## src/rtl/adc_block_packer_if.sv

```systemverilog
// Sample-in / block-out bus of adc_block_packer.
// master: packer side (consumes samples, drives blocks and status).
// slave : environment side (SPI receiver, cipher core, monitors).
interface adc_block_packer_if #(
  parameter int SAMPLE_W = 12,
  parameter int BLOCK_W  = 128
);
  logic [SAMPLE_W-1:0] sample;
  logic                sample_valid;
  logic                flush;
  logic [BLOCK_W-1:0]  block;
  logic                block_valid;
  logic                block_ready;
  logic                overflow;
  logic [7:0]          drop_count;
  logic [3:0]          fill_level;

  modport master (
    input  sample, sample_valid, flush, block_ready,
    output block, block_valid, overflow, drop_count, fill_level
  );

  modport slave (
    output sample, sample_valid, flush, block_ready,
    input  block, block_valid, overflow, drop_count, fill_level
  );
endinterface

```

## src/rtl/adc_block_packer.sv

```systemverilog
// adc_block_packer: packs N_SAMPLES ADC samples plus a count/sequence header
// into one BLOCK_W block, double-buffered (assembly + output register).
// Samples arriving while both registers are full are dropped and counted.
// Optional macro PACK_SEQ_EN: when defined, bits [BLOCK_W-5 -: 4] carry a
// 4-bit sequence number incremented per loaded block; otherwise they are 0.
module adc_block_packer #(
  parameter int SAMPLE_W  = 12,
  parameter int N_SAMPLES = 10,
  parameter int BLOCK_W   = 128
) (
  input  logic              clk,
  input  logic              reset,
  adc_block_packer_if.master bus
);
  localparam int ASM_W = SAMPLE_W * N_SAMPLES;

  typedef enum logic {FILL = 1'b0, PEND = 1'b1} state_t;

  state_t             state, state_nxt;
  logic [ASM_W-1:0]   asm_q, asm_nxt;
  logic [3:0]         fill_q, fill_after;
  logic [3:0]         seq_cur;
  logic [BLOCK_W-1:0] block_q, load_block;
  logic               block_valid_q;
  logic               overflow_q;
  logic [7:0]         drop_q;
  logic               wr, close, fire, slot_free, load, drop;

  // Header in the top byte: valid-sample count, then sequence number.
  // Slots at or beyond the count are forced to zero, so stale assembly
  // contents never leak into a partial block.
  function automatic logic [BLOCK_W-1:0] pack_block(input logic [ASM_W-1:0] slots,
                                                    input logic [3:0] cnt,
                                                    input logic [3:0] seq);
    logic [BLOCK_W-1:0] res;
    res = '0;
    for (int k = 0; k < N_SAMPLES; k++) begin
      if (k < int'(cnt)) res[k*SAMPLE_W +: SAMPLE_W] = slots[k*SAMPLE_W +: SAMPLE_W];
    end
    res[BLOCK_W-1 -: 4] = cnt;
    res[BLOCK_W-5 -: 4] = seq;
    return res;
  endfunction

  function automatic logic [7:0] sat_inc8(input logic [7:0] v);
    return (v == 8'hFF) ? v : v + 8'd1;
  endfunction

  assign fire       = block_valid_q & bus.block_ready;
  assign slot_free  = ~block_valid_q | fire;
  assign wr         = (state == FILL) & bus.sample_valid;
  assign fill_after = fill_q + 4'(wr);
  assign close      = (state == FILL) &
                      ((fill_after == 4'(N_SAMPLES)) | (bus.flush & (fill_after != 4'd0)));

  // Assembly register image after this cycle's sample write.
  always_comb begin
    asm_nxt = asm_q;
    if (wr) asm_nxt[int'(fill_q)*SAMPLE_W +: SAMPLE_W] = bus.sample;
  end

  // FSM state register.
  always_ff @(posedge clk or negedge reset) begin
    if (!reset) state <= FILL;
    else        state <= state_nxt;
  end

  // FSM next state: park a closed block in PEND until the output slot frees.
  always_comb begin
    state_nxt = state;
    case (state)
      FILL:    if (close && !slot_free) state_nxt = PEND;
      PEND:    if (slot_free)           state_nxt = FILL;
      default: state_nxt = FILL;
    endcase
  end

  // FSM outputs: when to load the output register, what to load, when to drop.
  always_comb begin
    load       = 1'b0;
    drop       = 1'b0;
    load_block = pack_block(asm_q, fill_q, seq_cur);
    case (state)
      FILL: begin
        load       = close & slot_free;
        load_block = pack_block(asm_nxt, fill_after, seq_cur);
      end
      PEND: begin
        load = slot_free;
        drop = bus.sample_valid;
      end
      default: ;
    endcase
  end

  // Assembly slots are pure data and need no reset; the count masks them.
  always_ff @(posedge clk) begin
    asm_q <= asm_nxt;
  end

  // Fill level, output register, drop accounting.
  always_ff @(posedge clk or negedge reset) begin
    if (!reset) begin
      fill_q        <= '0;
      block_q       <= '0;
      block_valid_q <= 1'b0;
      overflow_q    <= 1'b0;
      drop_q        <= '0;
    end else begin
      if (load)               fill_q <= '0;
      else if (state == FILL) fill_q <= fill_after;
      if (load) begin
        block_q       <= load_block;
        block_valid_q <= 1'b1;
      end else if (fire) begin
        block_valid_q <= 1'b0;
      end
      if (drop) begin
        overflow_q <= 1'b1;
        drop_q     <= sat_inc8(drop_q);
      end
    end
  end

`ifdef PACK_SEQ_EN
  logic [3:0] seq_q;

  // Sequence number advances once per block loaded into the output register.
  always_ff @(posedge clk or negedge reset) begin
    if (!reset)    seq_q <= '0;
    else if (load) seq_q <= seq_q + 4'd1;
  end

  assign seq_cur = seq_q;
`else
  assign seq_cur = 4'd0;
`endif

  assign bus.block       = block_q;
  assign bus.block_valid = block_valid_q;
  assign bus.overflow    = overflow_q;
  assign bus.drop_count  = drop_q;
  assign bus.fill_level  = fill_q;
endmodule
```

## src/flat_wrapper.sv

```systemverilog
// flat-port wrapper written by rule: the top's interface ports become plain ports
module adc_block_packer_flat 
#(
  parameter int SAMPLE_W  = 12,
  parameter int N_SAMPLES = 10,
  parameter int BLOCK_W   = 128
)
  (clk, reset, bus_sample, bus_sample_valid, bus_flush, bus_block_ready, bus_block, bus_block_valid, bus_overflow, bus_drop_count, bus_fill_level);
  adc_block_packer_if #(.SAMPLE_W(SAMPLE_W), .BLOCK_W(BLOCK_W)) bus_i ();
  input  logic clk;
  input  logic reset;
  input wire logic [$bits(bus_i.sample)-1:0] bus_sample;
  input wire logic [$bits(bus_i.sample_valid)-1:0] bus_sample_valid;
  input wire logic [$bits(bus_i.flush)-1:0] bus_flush;
  input wire logic [$bits(bus_i.block_ready)-1:0] bus_block_ready;
  output wire logic [$bits(bus_i.block)-1:0] bus_block;
  output wire logic [$bits(bus_i.block_valid)-1:0] bus_block_valid;
  output wire logic [$bits(bus_i.overflow)-1:0] bus_overflow;
  output wire logic [$bits(bus_i.drop_count)-1:0] bus_drop_count;
  output wire logic [$bits(bus_i.fill_level)-1:0] bus_fill_level;
  assign bus_i.sample = bus_sample;
  assign bus_i.sample_valid = bus_sample_valid;
  assign bus_i.flush = bus_flush;
  assign bus_i.block_ready = bus_block_ready;
  assign bus_block = bus_i.block;
  assign bus_block_valid = bus_i.block_valid;
  assign bus_overflow = bus_i.overflow;
  assign bus_drop_count = bus_i.drop_count;
  assign bus_fill_level = bus_i.fill_level;
  adc_block_packer #(.SAMPLE_W(SAMPLE_W), .N_SAMPLES(N_SAMPLES), .BLOCK_W(BLOCK_W)) u_core (.clk(clk), .reset(reset), .bus(bus_i));
endmodule
```

## config.mk

```make
export PLATFORM = asap7
export DESIGN_NAME = adc_block_packer_flat
export DESIGN_NICKNAME = d
export VERILOG_FILES = /design/src/rtl/adc_block_packer_if.sv /design/src/rtl/adc_block_packer.sv /design/src/flat_wrapper.sv
export SDC_FILE = /design/constraint.sdc
export NUM_CORES = 1
export LEC_CHECK = 0
export BUFFER_PORTS_ARGS = -buffer_cell BUFx2_ASAP7_75t_R
export CAP_MARGIN = 30
export CORE_MARGIN = 2.5
export CORE_UTILIZATION = 53
export CORNER = BC
export CTS_CLUSTER_DIAMETER = 30
export DETAILED_ROUTE_END_ITERATION = 8
export GPL_ROUTABILITY_DRIVEN = 0
export GPL_TIMING_DRIVEN = 0
export PLACE_DENSITY = 0.75
export SYNTH_ARGS = -nofsm -noshare
export SYNTH_HDL_FRONTEND = slang
export SYNTH_SLANG_ARGS = --single-unit
```

## constraint.sdc

```tcl
# times in ps, capacitances in fF
create_clock -name clk -period 420 [get_ports clk]
set_input_delay 0 -clock clk [delete_from_list [all_inputs] [get_ports clk]]
set_output_delay 0 -clock clk [all_outputs]
set_load 1 [all_outputs]
```

# After elaboration in Yosys (flattened, before gate mapping)

Cells that the tools add are included.

Register bits after elaboration: 263
Bits of input ports: 17
Output and inout port bits: 142
Word-level logic and storage cells: 83

Add/sub/neg operators: 3
Multiply operators: 1
Order comparisons: 20
Eq/ne operators: 3
Shift-type cells: 2
Multiplexer cells: 32
Bitwise gates (word level): 10
Reductions and logical operators: 5

Operator list:

| cell                                                                        | number |
|---|---|
| 12-bit two-way mux                                                          | 20 |
| 128-bit two-way mux                                                         | 1 |
| 120-bit bitwise mux                                                         | 1 |
| 120-bit two-way mux                                                         | 1 |
| 12-bit by 33-bit variable shift with 120-bit output, first input constant   | 1 |
| 12-bit by 33-bit indexed part select with 120-bit output                    | 1 |
| 32-bit negation with 33-bit output                                          | 1 |
| 3-bit by 4-bit less-than comparator with 1-bit output, first input constant | 8 |
| 1-bit by 4-bit less-than comparator with 1-bit output, first input constant | 4 |
| 2-bit by 4-bit less-than comparator with 1-bit output, first input constant | 4 |
| 4-bit less-than comparator, first input constant                            | 4 |
| 8-bit by 1-bit adder with 8-bit output, second input constant               | 1 |
| 8-bit equality test, second input constant                                  | 1 |
| 4-bit two-way mux                                                           | 2 |
| 4-bit by 2-bit multiplier with 6-bit output, second input constant          | 1 |
| 1-bit AND                                                                   | 5 |
| 1-bit two-way mux                                                           | 5 |
| 4-bit by 1-bit adder with 4-bit output                                      | 1 |
| 4-bit equality test, second input constant                                  | 1 |
| 1-bit one-hot mux with 2 select lines                                       | 2 |
| 4-bit nonzero test                                                          | 1 |
| 1-bit NOT                                                                   | 3 |
| 2-bit inequality test, second input constant                                | 1 |
| 1-bit bitwise OR                                                            | 2 |
| 4 further kinds                                                             | 4 |

# Longest topological paths before layout

Gate-level depths: netlist of the first run.

Depth in word-level cells: 10
Mapped depth: 9
Depth with buffers taken out: 5

# Worst setup path after synthesis of the first run

No wires, ideal clock.

Path type: flip-flop to flip-flop
Start point: reg u_core.fill_q[1], in the netlist u_core.bus.fill_level[1]
End point: reg u_core.block_q[60], in the netlist u_core.bus.block[60]
Setup time: 14.7 ps
Arrival: 208.6 ps
Required time: 405.3 ps
Slack: 196.7 ps
Cell stages (with the launch flop): 9
Path buffers: 3
Period minus slack after synthesis: 223.3 ps
Path through: DFFASRHQNx1 > BUFx6f > NOR3x2 > AND3x1 > OR4x1 > BUFx3 > NAND3x2 > BUFx4f > AO31x2

Longest elaborated chain between the ends: 7
Elaborated cells between the ends (all ways): 19
Those cells by class: add/sub: 2; mul: 1; order compare: 2; eq/ne: 1; shift: 2; mux: 6; bitwise: 4; reduce/logical: 1

Ends and longest elaborated chain:

| what                                                                                                         | line                                           | text |
|---|---|---|
| start: declaration                                                                                           | adc_block_packer.sv:21                         | `logic [3:0] fill_q, fill_after;` |
| start signal: assignment                                                                                     | adc_block_packer.sv:111                        | `else if (state == FILL) fill_q <= fill_after;` |
| 4-bit by 2-bit multiplier with 6-bit output / 4-bit by 1-bit adder with 4-bit output (equally long branches) | adc_block_packer.sv:59, adc_block_packer.sv:52 |  |
| 32-bit negation with 33-bit output / 4-bit nonzero test (equally long branches)                              | adc_block_packer.sv:59, adc_block_packer.sv:54 |  |
| 12-bit by 33-bit indexed part select with 120-bit output, or another cell as far along                       | adc_block_packer.sv:59                         | `if (wr) asm_nxt[int'(fill_q)*SAMPLE_W +: SAMPLE_W] = bus.sample;` |
| 120-bit bitwise mux / 1-bit bitwise OR (equally long branches)                                               | adc_block_packer.sv:59, adc_block_packer.sv:54 |  |
| 120-bit two-way mux / 1-bit AND (equally long branches)                                                      | adc_block_packer.sv:59, adc_block_packer.sv:53 |  |
| 12-bit two-way mux / 1-bit AND (equally long branches)                                                       | adc_block_packer.sv:38, adc_block_packer.sv:85 |  |
| 128-bit two-way mux / 1-bit one-hot mux with 2 select lines (equally long branches)                          | adc_block_packer.sv:83                         | `case (state)` |
| end signal: assignment                                                                                       | adc_block_packer.sv:113                        | `block_q <= load_block;` |
| end: declaration                                                                                             | adc_block_packer.sv:23                         | `logic [BLOCK_W-1:0] block_q, load_block;` |

Parallel ways exist; a longest one is shown, timed or not.
A chain may end at the register's enable or synchronous reset.

# Final worst setup path of the first run

Start point: reg u_core.fill_q[1], in the netlist u_core.bus.fill_level[1]
End point: reg u_core.block_q[115], in the netlist u_core.bus.block[115]

The elaborated chain is that of the path after synthesis.

==> results.yml, run 1 <==
placement:
  place_ws_ps: 169
  io_buffers: 154
  hpwl_mm: 3.40
  dpl.cell_count: 1569
die:
  fp.dieW_um: 22.9
  initial_core_util_pct: 54.3
  dieArea_um2: 526
  fp.coreArea_um2: 314
  num_rows: 65
  pin_count: 159
  die_h_um: 22.9
timing:
  rsz0062_at_grt: "no"
  final_max_slew_viol_count: 0
  maxClockFrequency_ghz: 3.83
  period_share_pct: 62.2
  worst_slack_ps: 159
  tns_ps: 0
  worst_hold_slack_ps: 2.16
  setup_viol: 0
  max_slew_margin_pct: 48.1
  min_period_ps: 261
  skew_ps: 6.36
  finalHoldViolations: 0
  worstMarginPinSlew_ps: 166
cells_and_area:
  nNetsFinal: 1560
  syn2layout_area_growth_pct: 20.2
  multi_input_area_um2: 67.0
  seq_area_um2: 87.7
  drive_gt1_share_pct: 32.7
  fin_util_pct: 65.3
  antenna_cells: 0
  fillers: 1655
  final_cells: 1695
detailed_routing:
  antenna_left: 0
  route.detailed.drc: 0
  first_iter_violations: 349
  routed_via_density: 7.62
  avgRoutedWirePerCell_um: 2.61
  wirelength_mm: 4.43
  dr_total_vias: 12900
  drt_pass1_iterations: 6
synthesis:
  synth_xor_area_share_pct: 0.848
  syn_avg_cell_area_um2: 0.149
  netlist.area_leader.share_pct: 30.9
  yosysMostFrequentCell: "INVx1"
  synthesis.area_um2: 170
  synth_area_leaders: "DFFASRHQNx1 (31%), DFFHQNx1 (21%), AO32x1 (6.6%)"
  synthAdderAreaFrac_pct: 0
  synth_flop_cell: "DFFASRHQNx1"
  netlist_top_cells_count: "INVx1 (175), DFFASRHQNx1 (139), DFFHQNx1 (120), AO32x1 (96), AO21x1 (71)"
  synth.distinct_cells: 44
  yosysSeqAreaShare_pct: 51.5
  synth_top_cell_by_area: "DFFASRHQNx1"
  async_reset_ff_share_pct: 53.7
  ys_ff_latch: 259
  synth_warnings: 1
  synthCells: 1142
  synthSimpleGateAreaFrac_pct: 15.9
  synth_compound_area_share_pct: 22.6
  synth_comb_area_leader: "compound AO/OA/AOI/OAI gates"
worst_setup_path:
  worstPathArrival_ps: 322
  worst_setup_path_end_kind: "register"
  path_max_fanout: 10
  cp-start-kind: "register"
  crit_top_cell: "BUFx3"
  reg2reg_from: "u_core.bus.fill_level[1]$_DFFE_PN0P_"
  r2r_cells: 8
  critical_path_required_ps: 481
  startpoint: "u_core.bus.fill_level[1]$_DFFE_PN0P_"
  cpMaxStageDelayCell: "DFFASRHQNx1"
  slowest_delay_ps: 49
  cp_cell_sequence: "BUFx6f -> NOR3x2 -> AND3x1 -> OR4x1 -> AND3x2 -> BUFx3 -> BUFx3 -> AO32x1"
  r2r_end: "u_core.bus.block[115]$_DFFE_PN0P_"
  r2r_slack_ps: 159
  path_class: "register to register"
power:
  cellLeakagePower_nw: 110
  p_per_area_nw_per_um2: 19000
  ir_worst_vdd_v: 0.00512
clocking:
  cts_root_buffer: "BUFx4"
  clk_pin_slew_ps: 14
  cts_setup_buffers: 0
  cts_buffer_depth: 3
  clock_latency_ps: 76
  htree_levels: 1
  cts_tree: "done"
  cts.sinks: 259
  ctsResizeCount: 0
  cts_buffers: 28
global_routing:
  grtUsagem2_pct: 21.6
  use_m3_pct: 19.2
  grt_util_all_layers_pct: 9.72
  grt_overflow: 0
  grt_busiest_layer: "M2"
  grt_max_degree: 53
  grt_first_pass_wirelength_mm: 6.59
  grt_pass1_vias: 11500
  use_m4_pct: 4.26
worst_hold_path:
  hp-class: "primary input to async pin"
flow_run:
  max_cap_violations: 0
outcome:
  outcome: "finished, final reports clean"
-- metal layers --
metal,up-vias,share of wire (%),wire length (um)
M7,-,0,0
M5,2,4.0,175
M2,6994,33,1460
M1,4622,-,-
M6,0,0,0
M3,1128,47,2080
M4,173,16,707
-- kinds of logic after synthesis --
logic type | after synthesis
other | 2
AO/OA/AOI/OAI | 318
flip-flops | 259
AND/OR/NAND/NOR | 285
buffers and inverters | 269
XOR/XNOR | 9
-- area by class of cell --
cell class,instances,share of cell area [%]
repair buffers,230,8.44
clock buffers,51,3.52
multi-input cells,612,32.7
well taps,130,1.85
flip-flops and latches,259,42.8
plain buffers,91,3.75
clock inverters,1,0.0214
inverters,178,3.83
tie cells,143,3.05
-- flip-flops by register name, indices dropped and copies added, names as in the netlist --
register,flops
u_core.bus.overflow,1
u_core.bus.drop_count,8
u_core.asm_q,120
u_core.state,1
u_core.bus.block_valid,1
u_core.bus.fill_level,4
u_core.bus.block,124
-- through the flow --
step / power, W / area, um2
after floorplan: 0.00275 / 176
after global placement: 0.00311 / 191
after detailed placement: 0.00313 / 192
after CTS: 0.00389 / 205
after global routing: 0.00400 / 205
final: 0.00389 / 205
-- repair_timing --
action                     in CTS  in global routing
setup endpoints to repair       0                  0
hold endpoints to repair      353                  0
hold buffers                   74                  0
-- power breakdown --
group	switching, W	total (W)	internal [W]
clock	0.000323	0.000739	0.000417
combinational	0.000971	0.00171	0.000736
sequential	0.000122	0.00144	0.00132
total	0.00142	0.00389	0.00247
-- placed cells by master (no fill, tap or decap), types with 20 or more instances in the layout --
cell           n
AND2x2        56
BUFx3         24
TIEHIx1      139
BUFx2        295
DFFASRHQNx1  139
DFFHQNx1     120
AO21x1        71
BUFx8         26
AND3x1        28
AO32x1        96
AND4x1        43
OR3x1         24
NOR2x1        49
NAND2x1       38
OA21x2        20
AOI21x1       50
INVx1        176
-- critical path, delay by kind of cell, from the launching register on --
| kind | cells | cell delay [ps] |
|---|---|---|
| AOI/OAI and AO/OA | 1 | 23 |
| buffers and inverters | 3 | 67 |
| DFF | 1 | 49 |
| and+or+nand+nor | 4 | 97 |
-- worst max path at each step --
stage | end | depth (start not counted)
CTS | u_core.bus.block[113]$_DFFE_PN0P_ | 8
detailed placement | u_core.bus.block[117]$_DFFE_PN0P_ | 8
global placement | u_core.bus.block[117]$_DFFE_PN0P_ | 8
global route | u_core.bus.block[115]$_DFFE_PN0P_ | 8
floorplan | u_core.bus.block[60]$_DFFE_PN0P_ | 8
finish | u_core.bus.block[115]$_DFFE_PN0P_ | 8
No activity file was read; power rests on OpenSTA's default activity.
==> run 2, diff against run 1 <==
--- a/config.mk
+++ b/config.mk
@@ -14,7 +14,7 @@
 export DETAILED_ROUTE_END_ITERATION = 8
 export GPL_ROUTABILITY_DRIVEN = 0
 export GPL_TIMING_DRIVEN = 0
-export PLACE_DENSITY = 0.75
+export PLACE_DENSITY = 0.78
 export SYNTH_ARGS = -nofsm -noshare
 export SYNTH_HDL_FRONTEND = slang
 export SYNTH_SLANG_ARGS = --single-unit
==> constraint.sdc (replaced) <==
# times in ps, capacitances in fF
create_clock -name clk -period 210 [get_ports clk]
set_input_delay 0 -clock clk [delete_from_list [all_inputs] [get_ports clk]]
set_output_delay 0 -clock clk [all_outputs]
set_load 1 [all_outputs]
==> run 2 against run 1 <==
  * The flow now finishes with violations (negative setup slack)
  * Clock power rose by 100%
  * Fmax rose by 13%
  * Via count rose by 1.7%
  * Total power rose by 110%
  * Non-clock buffer count rose by 30
  * Critical path depth did not move
  * Global-route usage rose by 0.20 points
  * Die area did not move
  * Critical endpoint is now u_core.bus.block[46]$_DFFE_PN0P_
  * Clock-buffer cell count did not move
  * Combinational power rose by 120%
  * Final area rose by 3.4%
  * Sequential power rose by 100%
==> results.yml, run 2 (synthesis gave the netlist of run 1 again) <==
outcome:
  outcome: "complete, but fails checks"
  violations: "negative setup slack"
timing:
  skew_ps: 6.05
  final_max_slew_viol_count: 0
  finalHoldViolations: 0
  period_share_pct: 110
  worstMarginPinSlew_ps: 128
  worst_slack_ps: -21.5
  tns_ps: -2221
  rsz0062_at_grt: "yes"
  min_period_ps: 231
  setup_viol: 140
  max_slew_margin_pct: 60.1
  maxClockFrequency_ghz: 4.32
power:
  clkPwrFrac_pct: 18.4
  cellLeakagePower_nw: 119
  intPower_w: 0.00523
  pwr-share-seq_pct: 35.5
  ir_worst_vdd_v: 0.0111
  p_switching_w: 0.00290
  combPwrFrac_pct: 46.1
  p_per_area_nw_per_um2: 38400
  switching_share_pct: 35.7
placement:
  place_ws_ps: -33.8
  place_area_um2: 192
  hpwl_mm: 3.36
  io_buffers: 154
cells_and_area:
  final_common_cell: "BUFx2"
  stdcell_area_um2: 212
  drive_gt1_share_pct: 35.2
  syn2layout_area_growth_pct: 24.3
  nNetsFinal: 1591
  final_cell_mix: "BUFx2 (267), INVx1 (175), DFFASRHQNx1 (139), TIEHIx1 (139), DFFHQNx1 (120)"
  fillers: 1545
  largest_reg_flops: 124
  antenna_cells: 0
worst_setup_path:
  reg2reg_from: "u_core.bus.fill_level[1]$_DFFE_PN0P_"
  worst_setup_path_end_kind: "register"
  crit_top_cell: "BUFx6f"
  r2r_slack_ps: -21
  cpMaxStageDelayCell: "DFFASRHQNx1"
  worstPathArrival_ps: 299
  crit_path_end: "u_core.bus.block[46]$_DFFE_PN0P_"
  critical_path_cell_count: 8
  cp_cell_sequence: "BUFx6f -> NOR3x2 -> NAND3x2 -> OA211x2 -> OR3x2 -> BUFx6f -> BUFx12f -> AO32x1"
  startpoint: "u_core.bus.fill_level[1]$_DFFE_PN0P_"
  path_buf_inv: 3
  slowest_delay_ps: 49
  r2r_cells: 8
  r2r_end: "u_core.bus.block[46]$_DFFE_PN0P_"
  path_class: "register to register"
  path_max_fanout: 10
  crit_family: "simple AND/OR/NAND/NOR gates"
  cp-start-kind: "register"
  critical_path_required_ps: 277
detailed_routing:
  route.detailed.drc: 0
  avgRoutedWirePerCell_um: 2.60
  drt_pass1_iterations: 4
  routed_via_density: 7.61
  dr_total_vias: 13100
  first_iter_violations: 419
  antenna_left: 0
  wirelength_mm: 4.49
clocking:
  cts.sinks: 259
  cts_root_buffer: "BUFx4"
  clock_latency_ps: 76
  cts_tree: "done"
  cts_buffer_depth: 3
  htree_levels: 1
  cts_buffers: 29
  clk_pin_slew_ps: 13
global_routing:
  grt_pass1_vias: 11800
  grt_max_degree: 57
  use_m4_pct: 4.15
  grtUsagem2_pct: 21.5
  grt_busiest_layer: "M2"
  grt_util_all_layers_pct: 9.92
  grt_first_pass_wirelength_mm: 6.74
  grt_overflow: 0
  use_m3_pct: 19.9
die:
  initial_core_util_pct: 54.3
  fp.coreArea_um2: 314
  pin_count: 159
  fp.dieW_um: 22.9
  num_rows: 65
  die_h_um: 22.9
  dieArea_um2: 526
worst_hold_path:
  hp-class: "primary input to register"
flow_run:
  max_cap_violations: 0
[run 2: changes by cell type in the layout (fill, tap and decap cells not counted), sizes merged]
cell	change
BUF	+30
INV	+1
[run 2: layout make-up]
type / instances / area (um2) / area share [%]
Timing Repair Buffer: 260 / 20.7 / 9.76
Buffer: 91 / 10.4 / 4.91
Clock inverter: 2 / 0.160 / 0.0758
Clock buffer: 51 / 7.26 / 3.43
Multi-Input combinational cell: 612 / 67.7 / 32.0
Sequential cell: 259 / 87.7 / 41.4
Inverter: 178 / 7.84 / 3.71
Tap cell: 130 / 3.79 / 1.79
Tie cell: 143 / 6.25 / 2.95
[run 2: how the worst min path moves through the flow]
stage                                 from                               to  slack [ps]  cells after the start
final                      bus_block_ready           u_core.state$_DFF_PN0_           3                      7
after global routing         bus_sample[1]         u_core.asm_q[85]$_DFF_P_           2                      5
after CTS                  bus_block_ready           u_core.state$_DFF_PN0_         0.2                      7
after detailed placement             reset  u_core.bus.block[1]$_DFFE_PN0P_          10                      1
after global placement    bus_sample_valid  u_core.bus.overflow$_DFFE_PN0P_          23                      2
after floorplan                      reset  u_core.bus.block[0]$_DFFE_PN0P_         -17                      0
[run 2: through the flow]
stage	utilization [%]	power, W	std cells	hold slack [ps]
global route	67.5	0.00837	1726	1.67
CTS	67.0	0.00805	1719	0.160
global placement	61.1	0.00622	1567	23.5
finish	67.5	0.00813	1726	2.65
detailed placement	61.3	0.00626	1569	10.1
floorplan	-	0.00551	1283	-16.9
[run 2: layer usage]
metal	share of wire, %	wire, um	vias to the layer above
M1	-	-	4683
M2	32	1450	7078
M3	47	2120	1166
M4	15	680	204
M5	5.0	223	6
M6	0.20	9	0
M7	0	0	-
[run 2: what timing repair did]
action / 4_1_cts / 5_1_grt
pin swaps: 29 / 15
endpoints found under the setup margin: 151 / 147
resized for setup: 95 / 11
cloned: 4 / 0
setup buffers: 27 / 6
endpoints found under the hold margin: 352 / 1
hold buffers: 66 / 1
[run 2: power groups by stage]
stage	Sequential, W	Clock [W]	Combinational [W]
floorplan	0.00291	0	0.00259
global placement	0.00293	0	0.00329
detailed placement	0.00294	0	0.00332
CTS	0.00289	0.00150	0.00366
global route	0.00291	0.00156	0.00389
finish	0.00289	0.00150	0.00375
[run 2: tightest hold or removal path: stages]
cell and delay [ps]:
BUFx2 10, BUFx2 12, BUFx2 12, BUFx2 13, NOR2x1 13, BUFx2 17
AND2x2 14
